===== config.mk =====
export PLATFORM = ihp-sg13g2
export DESIGN_NAME = nibble_deserializer
export DESIGN_NICKNAME = d
export VERILOG_FILES = /design/src/rtl/nibble_deserializer_pkg.sv /design/src/rtl/wrap_counter_8.sv /design/src/rtl/nibble_deserializer.sv
export SDC_FILE = /design/constraint.sdc
export NUM_CORES = 1
export LEC_CHECK = 0
export BUFFER_PORTS_ARGS = -buffer_cell sg13g2_buf_1
export CORE_MARGIN = 20
export CORE_UTILIZATION = 30
export CTS_CLUSTER_DIAMETER = 30
export DETAILED_ROUTE_END_ITERATION = 10
export PLACE_DENSITY = 0.55
export SYNTH_ARGS = -nofsm -noshare
export SYNTH_HDL_FRONTEND = slang
export SYNTH_HIERARCHICAL = 1
export SYNTH_SLANG_ARGS = --single-unit

===== constraint.sdc =====
create_clock -name clk -period 1.3 [get_ports clk]
set_input_delay 0.26 -clock clk [delete_from_list [all_inputs] [get_ports clk]]
set_output_delay 0.26 -clock clk [all_outputs]
set_load 0.01 [all_outputs]

===== src/rtl/nibble_deserializer_pkg.sv =====
// Shared types and constants for the nibble deserializer: FSM state encoding,
// nibble width and the parity helper.
package nibble_deserializer_pkg;

  localparam int NIBBLE_W = 4;

  typedef enum logic [1:0] {
    IDLE   = 2'd0,
    DATA   = 2'd1,
    PARITY = 2'd2,
    LOAD   = 2'd3
  } state_e;

  // XOR of all data bits; an even-parity bit must equal this value.
  function automatic logic nibble_xor(input logic [NIBBLE_W-1:0] v);
    return ^v;
  endfunction

endpackage


===== src/rtl/wrap_counter_8.sv =====
// 8-bit synchronous counter with increment enable; wraps from 255 to 0.
module wrap_counter_8 (
  input  logic       clk,
  input  logic       reset,
  input  logic       inc_i,
  output logic [7:0] count_o
);

  logic [7:0] count_q;
  logic [7:0] count_d;

  always_comb begin
    count_d = count_q;
    if (inc_i) begin
      count_d = count_q + 8'd1;
    end
  end

  always_ff @(posedge clk) begin
    if (reset) begin
      count_q <= 8'd0;
    end else begin
      count_q <= count_d;
    end
  end

  assign count_o = count_q;

endmodule


===== src/rtl/nibble_deserializer.sv =====
// Serial-to-nibble deserializer: assembles 4 LSB-first bits (plus optional even
// parity) into a nibble and strobes it into a downstream 4-bit register.
//
// Handshake: bit_in and sof are sampled only on rising edges where bit_valid=1;
// there is no backpressure. load/enable form a single-cycle strobe during which
// data already holds the new nibble; data is stable whenever load is 0.
module nibble_deserializer
  import nibble_deserializer_pkg::*;
#(
  parameter bit PARITY_EN = 1'b1
) (
  input  logic                clk,
  input  logic                reset,
  input  logic                bit_valid,
  input  logic                bit_in,
  input  logic                sof,
  output logic [NIBBLE_W-1:0] data,
  output logic                load,
  output logic                enable,
  output logic                busy,
  output logic                parity_err,
  output logic                frame_err,
  output logic [7:0]          nibble_count,
  output state_e              dbg_state
);

  state_e              state_q, state_d;
  logic [1:0]          idx_q, idx_d;
  logic [NIBBLE_W-1:0] shift_q, shift_d;
  logic [NIBBLE_W-1:0] data_q, data_d;
  logic                perr_q, perr_d;
  logic                ferr_q, ferr_d;
  logic                in_load;

  always_ff @(posedge clk) begin
    if (reset) begin
      state_q <= IDLE;
      idx_q   <= 2'd0;
      shift_q <= '0;
      data_q  <= '0;
      perr_q  <= 1'b0;
      ferr_q  <= 1'b0;
    end else begin
      state_q <= state_d;
      idx_q   <= idx_d;
      shift_q <= shift_d;
      data_q  <= data_d;
      perr_q  <= perr_d;
      ferr_q  <= ferr_d;
    end
  end

  always_comb begin
    state_d = state_q;
    idx_d   = idx_q;
    shift_d = shift_q;
    data_d  = data_q;
    perr_d  = 1'b0;
    ferr_d  = 1'b0;

    case (state_q)
      IDLE: begin
        if (bit_valid && sof) begin
          shift_d = {{(NIBBLE_W-1){1'b0}}, bit_in};
          idx_d   = 2'd1;
          state_d = DATA;
        end
      end

      DATA: begin
        if (bit_valid) begin
          if (sof) begin
            ferr_d  = 1'b1;
            shift_d = {{(NIBBLE_W-1){1'b0}}, bit_in};
            idx_d   = 2'd1;
          end else begin
            shift_d[idx_q] = bit_in;
            // idx wraps 3 -> 0 naturally once the last data bit is stored.
            idx_d = idx_q + 2'd1;
            if (idx_q == 2'd3) begin
              if (PARITY_EN) begin
                state_d = PARITY;
              end else begin
                state_d = LOAD;
                data_d  = shift_d;
              end
            end
          end
        end
      end

      PARITY: begin
        if (bit_valid) begin
          if (sof) begin
            ferr_d  = 1'b1;
            shift_d = {{(NIBBLE_W-1){1'b0}}, bit_in};
            idx_d   = 2'd1;
            state_d = DATA;
          end else if (bit_in == nibble_xor(shift_q)) begin
            state_d = LOAD;
            data_d  = shift_q;
          end else begin
            perr_d  = 1'b1;
            idx_d   = 2'd0;
            state_d = IDLE;
          end
        end
      end

      LOAD: begin
        idx_d   = 2'd0;
        state_d = IDLE;
      end

      default: begin
        state_d = IDLE;
      end
    endcase
  end

  assign in_load = (state_q == LOAD);

  wrap_counter_8 u_wrap_counter_8 (
    .clk     (clk),
    .reset   (reset),
    .inc_i   (in_load),
    .count_o (nibble_count)
  );

  assign data       = data_q;
  assign load       = in_load;
  assign enable     = in_load;
  assign busy       = (state_q == DATA) || (state_q == PARITY);
  assign parity_err = perr_q;
  assign frame_err  = ferr_q;
  assign dbg_state  = state_q;

endmodule


==> results.txt, run 1 <==
----------------------------------------------------
[Run status]
  Outcome ... finished clean

[Power]
  Static Leakage ... 286.8 nW
  Logic gate share of total power ... 5.5%
  Total power divided by cell area ... roughly 480 nW/µm²
  Power share of the clock group ... a little under a quarter
  Register share of total power ... between 70% and 80%
  Sw Ratio ... ~16%
  Cell-internal power ... 1.090 mW
  Maximum vdd drop ... 1.359 mV
  Net Sw Power ... just over 0.2 mW

[Setup path]
  Launch point of the worst reg-to-reg path ... dbg_state[0]$_SDFFE_PP0P_
  Arrival time at the worst endpoint ... between 900 and 1000 ps
  Worst Path Max Fanout ... 8
  FF-to-FF End ... shift_q[3]$_SDFFE_PP0P_
  Kind of cell with the highest combined delay on the critical path ... buffers and inverters
  Total stage count of the critical path ... 4
  Category of the worst setup path launch point ... register
  Worst endpoint required time ... between 1000 and 1500 ps
  Critical path launch point ... dbg_state[0]$_SDFFE_PP0P_
  Critical path buffers and inverters ... 2
  CP Capture Type ... output pin
  Critical path's most frequent cell ... buf_1
  Number of cells on the worst reg-to-reg path ... 5
  Critical Path Slowest Stage Cell ... dfrbpq_1
  Crit path cell chain ... buf_1 -> nand2b_2 -> nand2_1 -> buf_1
  Destination of the critical timing path ... busy
  Delay of the slowest critical-path stage ... 240 ps
  Crit Path Class ... register to output pin
  Reg2Reg Setup Slack ... 190 ps

[GRT]
  Initial antenna violation count ... 0
  GRT Overall Usage ... a little under 4%
  Vias in the first global route ... ~1.2k
  First-pass GRT wire length ... between 7 and 8 mm
  Total congestion overflow ... 0
  Maximum number of pins on one net before global-route repair ... 9

[Detailed routing]
  Wire length reported by the detailed router ... about 4.2 mm
  Vias ... roughly 1.1k
  Average wire per cell in the routed design ... roughly 21 µm
  Number of search-and-repair iterations in the first detailed-routing pass ... 4
  # DRC ... 0
  Routed vias/inst ... 5.614
  Remaining antenna violation count ... 0
  Iter 0 DRT Violations ... 34

[Placement]
  DP Wirelength ... 3.328 mm
  Instance count after placement with tap cells included ... 190
  Number of input and output port buffers inserted ... 23
  Worst slack at placement ... 149.9 ps
  Routability-driven placement congestion ratio ... 0.5035

[Synth]
  Yosys warning total ... 4
  Syn Std Cell Area ... about 2300 µm²
  Simple-gate share of the synthesized area ... about 23%
  Synthesized area per cell ... approximately 16 µm²
  Compound-gate portion of the synthesized area ... ~15%
  Count of unique library cells instantiated by Yosys ... 29
  Post-synthesis mux area share ... 3.984%
  Register bit total from synthesis ... 22
  Main combinational cell family by area after synthesis ... simple AND/OR/NAND/NOR gates
  Cell count after synthesis ... 142
  Xor-xnor portion of the synthesized cell area ... ~5.0%
  Part of the Yosys area used for sequential elements ... between 40 and 50%

[Clocking]
  Number of H-tree levels ... 2
  Worst skew pair latency ... ~190 ps
  Root buffer cell ... buf_4
  Hold-fix buffers at CTS ... 0
  Clock tree from TritonCTS ... built
  Clock sink count ... 22
  CTS clk-pin slew, worst paths ... about 50 ps
  Buffer count from post-CTS setup fixing ... 0
  Maximum buffer depth of the clock tree ... 2
  Number of buffers inserted during clock tree synthesis ... 5

[Finish]
  Final net count ... roughly 200
  Proportion of layout cells with a drive suffix above 1 ... 5.584%
  Commonest non-fill, non-tap cell in the layout ... buf_1
  Number of standard cells in the layout, taps in and fillers out ... just under 200
  Commonest cells after routing, fill and taps aside ... buf_1 (33), dfrbpq_1 (22), tiehi (22)
  Number of inserted diodes ... 0
  Area added between synthesis and finish ... 16.48%

[STA]
  Final Hold Vio Count ... 0
  Final Max Tran Viols ... 0
  Unrepaired setup endpoints after global routing ... no
  Worst hold slack after final layout ... just over 300 ps
  Post-route clock period utilization ... 91.54%
  Number of max-fanout violations in the final report ... 0
  Post-Route Skew ... ~6 ps
  Setup TNS ... 0 ps
  Number of setup violations in the final report ... 0
  Clock period minus final worst setup slack ... 1190 ps
  Slew Limit Headroom ... 90.63%
  Transition at the pin with the smallest max-transition slack ... ~240 ps
  Top achievable clock speed ... ~840 MHz
  Post-layout worst setup margin ... about 110 ps

[Die]
  Vertical extent of the die ... 128.0 µm
  Num ports ... 24
  Overall die area ... 16380 µm²
  Horiz. Die Dim ... 128.0 µm
  Initial core utilization ... a little under a third
  Area of the core region ... ~7300 µm²
  Cell row count ... 22
  Total number of tap cells ... 0

[Hold path]
  Kind of path behind the tightest hold check ... primary input to register

[Run]
  Number of max-cap violations ... 0

----------------------------------------------------
[sequential cells by signal, summed over array words and instances, names as in the netlist]
name                      count
dbg_state                     2
data                          4
frame_err                     1
u_wrap_counter_8/count_o      8
parity_err                    1
idx_q                         2
shift_q                       4
[routing by layer]
metal   routed length (µm)  track usage, %  up-vias
Metal2                2229           9.810      490
Metal4                 142          0.2628        0
Metal3                1860           6.065       20
Metal1                   -               -      596
Metal5                   0               0        -
[power by group through the flow]
| stage | Combinational [mW] | Sequential [mW] | Clock (mW) |
|---|---|---|---|
| 2_1_floorplan | 0.0531 | 0.938 | 0 |
| 3_3_place_gp | 0.0694 | 0.939 | 0 |
| 3_5_place_dp | 0.0707 | 0.939 | 0 |
| 4_1_cts | 0.0711 | 0.926 | 0.317 |
| 5_1_grt | 0.0816 | 0.927 | 0.341 |
| 6_report | 0.0711 | 0.927 | 0.300 |
[logic make-up (layout without fill, tap and decap cells)]
group / Yosys count / count (layout)
other: 2 / 22
xor gates and xnor gates: 8 / 8
muxes: 5 / 5
AOI/OAI and AO/OA: 35 / 35
and+or+nand+nor: 56 / 56
buffers and inverters: 14 / 49
DFF: 22 / 22
[worst min path at each step]
stage | endpoint | slack (ps) | startpoint | depth (start not counted)
final | shift_q[1]$_SDFFE_PP0P_ | 310 | reset | 2
after global placement | u_wrap_counter_8/count_o[7]$_SDFFE_PP0P_ | 290 | u_wrap_counter_8/count_o[7]$_SDFFE_PP0P_ | 2
after CTS | shift_q[3]$_SDFFE_PP0P_ | 310 | bit_in | 3
after detailed placement | u_wrap_counter_8/count_o[6]$_SDFFE_PP0P_ | 320 | u_wrap_counter_8/count_o[6]$_SDFFE_PP0P_ | 2
after floorplan | shift_q[0]$_SDFFE_PP0P_ | 300 | shift_q[0]$_SDFFE_PP0P_ | 2
after global routing | shift_q[2]$_SDFFE_PP0P_ | 330 | bit_in | 3
[per-stage QoR]
step	instance area [µm²]	power (mW)	utilization, %
floorplan	2468	0.9908	-
global placement	2618	1.009	36.04
detailed placement	2618	1.010	36.04
CTS	2702	1.314	37.19
global route	2705	1.349	37.24
finish	2705	1.298	37.24
[cells in the mapped netlist]
cell type	n	area share, %
xor2_1	2	1.3
inv_1	6	1.4
or4_1	2	1.3
nor4_1	1	0.47
nand3b_1	2	1.1
a221oi_1	1	0.63
mux2_2	1	0.86
nor2b_1	10	3.9
xnor2_1	6	3.8
dfrbpq_1	22	46
buf_2	1	0.39
buf_4	1	0.63
and2_1	3	1.2
buf_1	3	0.94
nand2b_1	3	1.2
a21oi_1	16	6.3
nor3_1	3	1.2
tiehi	2	0.63
a21o_1	4	2.2
nand4_1	4	1.9
mux2_1	4	3.1
buf_8	3	3.0
nand3_1	2	0.78
and4_1	1	0.63
nand2b_2	1	0.63
o21ai_1	14	5.5
or3_1	6	3.3
nor2_1	9	2.8
nand2_1	9	2.8
[layout make-up]
| cell class | count | area, µm² |
|---|---|---|
| fillers | 494 | 4560 |
| repair buffers | 36 | 266.7 |
| flip-flops and latches | 22 | 1078 |
| clock buffers | 5 | 72.58 |
| clock inverters | 2 | 10.89 |
| multi-input cells | 104 | 1085 |
| inverters | 6 | 32.66 |
| tie cells | 22 | 159.7 |
[what timing repair did]
action / 4_1_cts / 5_1_grt
setup endpoints to repair: 0 / 1
gates resized for setup: 0 / 1
endpoints found under the hold margin: 0 / 0
Note: power is estimated with default switching activity, not from simulation.
==> run 2: changes to the inputs <==
--- a/config.mk
+++ b/config.mk
@@ -6,11 +6,13 @@
 export NUM_CORES = 1
 export LEC_CHECK = 0
 export BUFFER_PORTS_ARGS = -buffer_cell sg13g2_buf_1
+export CORE_ASPECT_RATIO = 1.1
 export CORE_MARGIN = 20
 export CORE_UTILIZATION = 30
 export CTS_CLUSTER_DIAMETER = 30
 export DETAILED_ROUTE_END_ITERATION = 10
 export PLACE_DENSITY = 0.55
+export SKIP_LAST_GASP = 1
 export SYNTH_ARGS = -nofsm -noshare
 export SYNTH_HDL_FRONTEND = slang
 export SYNTH_HIERARCHICAL = 1
==> constraint.sdc (replaced) <==
create_clock -name clk -period 1.1 [get_ports clk]
set_input_delay 0.22 -clock clk [delete_from_list [all_inputs] [get_ports clk]]
set_output_delay 0.22 -clock clk [all_outputs]
set_load 0.01 [all_outputs]
==> results.txt, run 2 (synthesis gave the netlist of run 1 again) <==
----------------------------------------------------
[Detailed routing]
  Wire length reported by the detailed router ... 4.280 mm (+1.1%)
  Number of search-and-repair iterations in the first detailed-routing pass ... 4 (unchanged)
  Wire length on Metal2 ... 2.362 mm (+6.0%)
  Average wire per cell in the routed design ... 20.28 µm (-5.6%)
  Remaining antenna violation count ... 0 (unchanged)
  Routed length on Metal4 ... 93 µm (-35%)
  Routed vias/inst ... 5.393 (-3.9%)
  Sum of Metal3 wire segment lengths after detailed routing ... 1.824 mm (-1.9%)
  Iter 0 DRT Violations ... 67 (+97%)
  # DRC ... 0 (unchanged)
  Vias ... 1138 (+2.9%)

[Die]
  Vertical extent of the die ... 132.3 µm (+3.4%)
  Horiz. Die Dim ... 123.9 µm (-3.2%)
  Total number of tap cells ... 0 (unchanged)
  Cell row count ... 23 (+4.5%)
  Num ports ... 24 (unchanged)
  Initial core utilization ... 31.98% (about the same)
  Overall die area ... 16390 µm² (about the same)
  Area of the core region ... 7261 µm² (about the same)

[Hold path]
  Hold Path Sink ... shift_q[2]$_SDFFE_PP0P_
  Kind of path behind the tightest hold check ... primary input to register
  Number of cells on the worst hold path ... 4 (+2)
  Worst min-delay path startpoint ... bit_in

[Power]
  Net Sw Power ... 0.2466 mW (+19%)
  Cell-internal power ... 1.297 mW (+19%)
  Power consumption ... 1.544 mW (+19%)
  Register share of total power ... 70.9% (-0.5 points)
  Sw Ratio ... 15.97% (about the same)
  Logic gate share of total power ... 6.2% (+0.7 points)
  Total power divided by cell area ... 540.7 nW/µm² (+13%)
  Maximum vdd drop ... 1.779 mV (+31%)
  Static Leakage ... 282.0 nW (-1.7%)
  Power share of the clock group ... 22.8% (-0.3 points)

[Finish]
  Proportion of layout cells with a drive suffix above 1 ... 9.005% (+3.4 points)
  Summed area of non-filler cells in the final layout ... 2856 µm² (+5.6%)
  Commonest non-fill, non-tap cell in the layout ... buf_1
  Number of standard cells in the layout, taps in and fillers out ... 211 (+7.1%)
  # fillers ... 488 (-1.2%)
  Number of inserted diodes ... 0 (unchanged)
  Area added between synthesis and finish ... 22.97%
  Commonest cells after routing, fill and taps aside ... buf_1 (42), tiehi (22), dfrbpq_1 (20)
  Final net count ... 216 (+6.9%)
  Number of flip-flops under the largest register name ... 8 (unchanged)
  Core utilization of the finished layout ... 39.33% (+2.1 points)

[Setup path]
  Critical path buffers and inverters ... 3 (+1)
  Delay of the slowest critical-path stage ... 200 ps (-40 ps)
  Crit Path Class ... register to output pin
  Kind of cell with the highest combined delay on the critical path ... buffers and inverters
  Category of the worst setup path launch point ... register
  Reg2Reg Setup Slack ... 110 ps (-80 ps)
  Critical Path Slowest Stage Cell ... dfrbpq_2
  Worst Path Max Fanout ... 8 (unchanged)
  Number of cells on the worst reg-to-reg path ... 7 (+2)
  CP Capture Type ... output pin
  Arrival time at the worst endpoint ... 820 ps (-110 ps)
  FF-to-FF End ... u_wrap_counter_8/count_o[6]$_SDFFE_PP0P_
  Launch point of the worst reg-to-reg path ... dbg_state[1]$_SDFFE_PP0P_
  Crit path cell chain ... buf_4 -> nand2b_1 -> buf_1 -> nand2_1 -> buf_2
  Worst endpoint required time ... 880 ps (-160 ps)

[STA]
  Unrepaired setup endpoints after global routing ... yes
  Number of setup violations in the final report ... 0 (unchanged)
  Clock period minus final worst setup slack ... 1041 ps
  Final Max Tran Viols ... 0 (unchanged)
  Final Hold Vio Count ... 0 (unchanged)
  Setup TNS ... 0 ps (unchanged)
  Slew Limit Headroom ... 89.73% (-0.90 points)
  Transition at the pin with the smallest max-transition slack ... 257.5 ps (+22.48 ps)
  Number of max-fanout violations in the final report ... 0 (unchanged)
  Top achievable clock speed ... between 900 and 1000 MHz
  Post-Route Skew ... 5.737 ps (-0.2650 ps)
  Post-route clock period utilization ... roughly 95%

[Clocking]
  CTS clk-pin slew, worst paths ... 50 ps (about the same)
  Hold-fix buffers at CTS ... 0 (unchanged)
  Worst skew pair latency ... 190 ps (about the same)
  Maximum buffer depth of the clock tree ... 2 (unchanged)
  Number of H-tree levels ... 2 (unchanged)
  Clock tree from TritonCTS ... built
  Root buffer cell ... buf_4
  Clock sink count ... 22 (unchanged)
  Number of buffers inserted during clock tree synthesis ... 5 (unchanged)

[Run status]
  Outcome ... finished clean

[Placement]
  DP Wirelength ... 3.460 mm (+4.0%)
  Placed cell area ... 2729 µm² (+4.2%)
  Number of input and output port buffers inserted ... 23 (unchanged)
  Instance count after placement with tap cells included ... 205 (+7.9%)
  Routability-driven placement congestion ratio ... 0.4768 (-5.3%)

[GRT]
  Vias in the first global route ... 1182 (+0.34%)
  Initial antenna violation count ... 0 (unchanged)
  Total congestion overflow ... 0 (unchanged)
  GRT Overall Usage ... 3.767% (-0.14 points)
  Maximum number of pins on one net before global-route repair ... 9 (unchanged)
  First-pass GRT wire length ... 6.926 mm (-2.5%)

[Run]
  Number of max-cap violations ... 0 (unchanged)

----------------------------------------------------
[run 2: worst max path at each step]
| stage | from | to | slack (ps) | depth (start not counted) |
|---|---|---|---|---|
| after floorplan | dbg_state[0]$_SDFFE_PP0P_ | u_wrap_counter_8/count_o[7]$_SDFFE_PP0P_ | 50 | 7 |
| after global placement | bit_valid | data[1]$_SDFFE_PP0P_ | 70 | 5 |
| after detailed placement | sof | data[3]$_SDFFE_PP0P_ | 50 | 5 |
| after CTS | dbg_state[0]$_SDFFE_PP0P_ | busy | -20 | 5 |
| after global routing | dbg_state[0]$_SDFFE_PP0P_ | busy | -20 | 5 |
| final | dbg_state[0]$_SDFFE_PP0P_ | busy | 60 | 5 |
[run 2: final cells by class]
| class | instances | area [µm²] | share of cell area (%) |
|---|---|---|---|
| Multi-Input combinational cell | 104 | 1085 | 37.99 |
| Sequential cell | 22 | 1081 | 37.87 |
| Clock buffer | 5 | 72.58 | 2.541 |
| Clock inverter | 2 | 10.89 | 0.3812 |
| Inverter | 6 | 34.47 | 1.207 |
| Tie cell | 22 | 159.7 | 5.591 |
| Timing Repair Buffer | 50 | 411.9 | 14.42 |
[run 2: per-stage QoR]
step / hold slack, ps / worst slack [ps]
floorplan: 272.7 / 46.51
global placement: 299.1 / 65.77
detailed placement: 309.7 / 49.55
CTS: 310.7 / -21.27
global route: 338.2 / -19.76
finish: 324.2 / 59.00
[run 2: what timing repair did]
item,in CTS,in global routing
gates cloned,0,0
setup buffers,0,0
gates resized for setup,2,9
endpoints found under the setup margin,3,4
[run 2: worst register-to-register path, stage delays in order (launching register included)]
cell and delay (ps):
dfrbpq_2 210, nand2_2 70, inv_2 40, nand4_1 80, buf_2 130, buf_1 100
or3_1 150, a21oi_1 80
[run 2: power groups by stage]
stage                     combinational, mW  sequential (mW)  clock (mW)
final                                0.0963             1.10       0.352
after CTS                            0.0946             1.09       0.374
after detailed placement             0.0940             1.11           0
after floorplan                      0.0628             1.11           0
after global placement               0.0942             1.11           0
after global routing                  0.109             1.09       0.404
[run 2: layer usage]
layer / track usage (%) / part of all wire (%) / up-vias
Metal3: 6.030 / 43 / 13
Metal4: 0 / 2.2 / 0
Metal1: - / - / 626
Metal5: 0 / 0 / -
Metal2: 9.483 / 55 / 499
==> run 3: changes to the inputs <==
--- a/config.mk
+++ b/config.mk
@@ -11,7 +11,7 @@
 export CORE_UTILIZATION = 30
 export CTS_CLUSTER_DIAMETER = 30
 export DETAILED_ROUTE_END_ITERATION = 10
-export PLACE_DENSITY = 0.55
+export PLACE_DENSITY = 0.57
 export SKIP_LAST_GASP = 1
 export SYNTH_ARGS = -nofsm -noshare
 export SYNTH_HDL_FRONTEND = slang
==> constraint.sdc (replaced) <==
create_clock -name clk -period 0.9 [get_ports clk]
set_input_delay 0.18 -clock clk [delete_from_list [all_inputs] [get_ports clk]]
set_output_delay 0.18 -clock clk [all_outputs]
set_load 0.01 [all_outputs]
==> results.txt, run 3 (synthesis gave the netlist of run 1 again) <==
----------------------------------------------------
[GRT]
  Initial antenna violation count ... 0 (unchanged)
  Total congestion overflow ... 0 (unchanged)
  First-pass GRT wire length ... 6.876 mm (-0.72%)
  Maximum number of pins on one net before global-route repair ... 9 (unchanged)
  GRT Overall Usage ... 3.817% (+0.049 points)
  Vias in the first global route ... 1188 (+0.51%)

[Detailed routing]
  Routed length on Metal4 ... 70 µm (-25%)
  Average wire per cell in the routed design ... 18.18 µm (-10%)
  Routed vias/inst ... 4.940 (-8.4%)
  Wire length reported by the detailed router ... 4.237 mm (-1.0%)
  Sum of Metal3 wire segment lengths after detailed routing ... 1.862 mm (+2.1%)
  Top routing layer used ... Metal4
  Wire length on Metal2 ... 2.305 mm (-2.4%)
  # DRC ... 0 (unchanged)
  Remaining antenna violation count ... 0 (unchanged)
  Vias ... 1151 (+1.1%)
  Iter 0 DRT Violations ... 54 (-19%)
  Number of search-and-repair iterations in the first detailed-routing pass ... 4 (unchanged)

[Finish]
  Commonest cells after routing, fill and taps aside ... buf_1 (53), tiehi (22), dfrbpq_1 (19)
  Number of flip-flops under the largest register name ... 8 (unchanged)
  Proportion of layout cells with a drive suffix above 1 ... 15.88% (+6.9 points)
  Commonest non-fill, non-tap cell in the layout ... buf_1
  Footprint of the multi-input gates ... 1119 µm² (+3.2%)
  Final net count ... 237 (+9.7%)
  Area added between synthesis and finish ... 34.92%
  Number of standard cells in the layout, taps in and fillers out ... 233 (+10%)
  # fillers ... 466 (-4.5%)
  Number of inserted diodes ... 0 (unchanged)
  Core utilization of the finished layout ... 43.15% (+3.8 points)
  Register area ... 1083 µm² (+0.17%)

[Die]
  Total number of tap cells ... 0 (unchanged)
  Num ports ... 24 (unchanged)
  Area of the core region ... 7261 µm² (unchanged)
  Horiz. Die Dim ... 123.9 µm (unchanged)
  Overall die area ... 16390 µm² (unchanged)
  Cell row count ... 23 (unchanged)
  Vertical extent of the die ... 132.3 µm (unchanged)
  Initial core utilization ... 31.98% (unchanged)

[STA]
  Post-Route Skew ... 6.332 ps (+0.5947 ps)
  Slew Limit Headroom ... 92.60% (+2.9 points)
  Number of max-fanout violations in the final report ... 0 (unchanged)
  Final Hold Vio Count ... 0 (unchanged)
  Clock period minus final worst setup slack ... approximately 950 ps
  Unrepaired setup endpoints after global routing ... yes
  Post-layout worst setup margin ... -51.47 ps (-110.5 ps)
  Post-route clock period utilization ... 105.7%
  Final Max Tran Viols ... 0 (unchanged)
  Setup TNS ... -305.3 ps (-305.3 ps)
  Transition at the pin with the smallest max-transition slack ... 185.5 ps (-72.01 ps)
  Worst hold slack after final layout ... 273.3 ps (-50.93 ps)
  Top achievable clock speed ... approximately 1100 MHz
  Number of setup violations in the final report ... 10 (+10)

[Clocking]
  Clock sink count ... 22 (unchanged)
  Maximum buffer depth of the clock tree ... 2 (unchanged)
  Worst skew pair latency ... 200 ps (about the same)
  Number of buffers inserted during clock tree synthesis ... 5 (unchanged)
  Number of H-tree levels ... 2 (unchanged)
  Clock tree from TritonCTS ... built
  Root buffer cell ... buf_4
  CTS clk-pin slew, worst paths ... 50 ps (about the same)

[Run status]
  Outcome ... finished, violations left
  Failing checks ... negative setup slack

[Setup path]
  Crit Path Class ... register to register
  CP Capture Type ... register
  Arrival time at the worst endpoint ... 1030 ps (+210 ps)
  Delay of the slowest critical-path stage ... 250 ps (+50 ps)
  Critical Path Slowest Stage Cell ... mux2_2
  Kind of cell with the highest combined delay on the critical path ... multiplexers
  Worst Path Max Fanout ... 4 (-4)
  Critical path buffers and inverters ... 0 (-3)
  Worst endpoint required time ... 980 ps (+100 ps)
  Crit path cell chain ... xnor2_1 -> xnor2_1 -> mux2_2 -> mux2_1
  Critical path's most frequent cell ... xnor2_1
  Category of the worst setup path launch point ... register
  Launch point of the worst reg-to-reg path ... shift_q[1]$_SDFFE_PP0P_
  Critical path launch point ... shift_q[1]$_SDFFE_PP0P_

[Power]
  Maximum vdd drop ... 3.047 mV (+71%)
  Static Leakage ... 269.4 nW (-4.5%)
  Total power divided by cell area ... 618.8 nW/µm² (+14%)

[Hold path]
  Kind of path behind the tightest hold check ... primary input to register
  Worst min-delay path startpoint ... bit_in

[Placement]
  DP Wirelength ... 3.293 mm (-4.8%)
  Number of input and output port buffers inserted ... 23 (unchanged)
  Worst slack at placement ... -85.79 ps (-135.3 ps)
  Routability-driven placement congestion ratio ... 0.4701 (-1.4%)
  Instance count after placement with tap cells included ... 215 (+4.9%)

[Run]
  Number of max-cap violations ... 0 (unchanged)

----------------------------------------------------
==> run 3: final cells by class <==
| cell class | instances | share of cell area (%) |
|---|---|---|
| flip-flops and latches | 22 | 34.57 |
| multi-input cells | 104 | 35.73 |
| clock inverters | 2 | 0.3474 |
| repair buffers | 71 | 20.50 |
| tie cells | 22 | 5.096 |
| clock buffers | 6 | 2.548 |
| inverters | 6 | 1.216 |
==> run 3: final timing paths <==
path                            slack [ps]                                        to  cells after the start
worst min-delay path                   270                   shift_q[2]$_SDFFE_PP0P_                      4
worst max-delay path                   -50                      data[0]$_SDFFE_PP0P_                      4
worst min register to register         320  u_wrap_counter_8/count_o[7]$_SDFFE_PP0P_                      2
worst max register to register         -50                      data[0]$_SDFFE_PP0P_                      4
==> run 3: report_power, final <==
part           internal (mW)  total (mW)  switching, mW
sequential              1.33        1.34        0.00667
combinational         0.0590       0.142         0.0830
clock                  0.224       0.459          0.235
total                   1.61        1.94          0.324
==> run 3: what timing repair did <==
item | CTS | global route
setup buffers | 6 | 4
endpoints found under the setup margin | 14 | 23
hold buffers | 0 | 0
pin swaps | 3 | 11
resized for setup | 7 | 18
==> run 3: per-layer routing <==
metal	vias to the layer above	track usage, %
Metal5	-	0
Metal3	8	5.966
Metal4	0	0
Metal1	665	-
Metal2	478	9.799
==> run 3: metrics by stage <==
stage | power (mW) | area [µm²]
after CTS | 1.952 | 2999
after global placement | 1.485 | 2840
after detailed placement | 1.485 | 2840
after global routing | 2.016 | 3133
after floorplan | 1.433 | 2480
final | 1.939 | 3133
==> run 3: tightest hold or removal path, cell delays in order <==
cell	delay, ps
buf_1	70
buf_1	90
nand4_1	50
a21oi_1	50
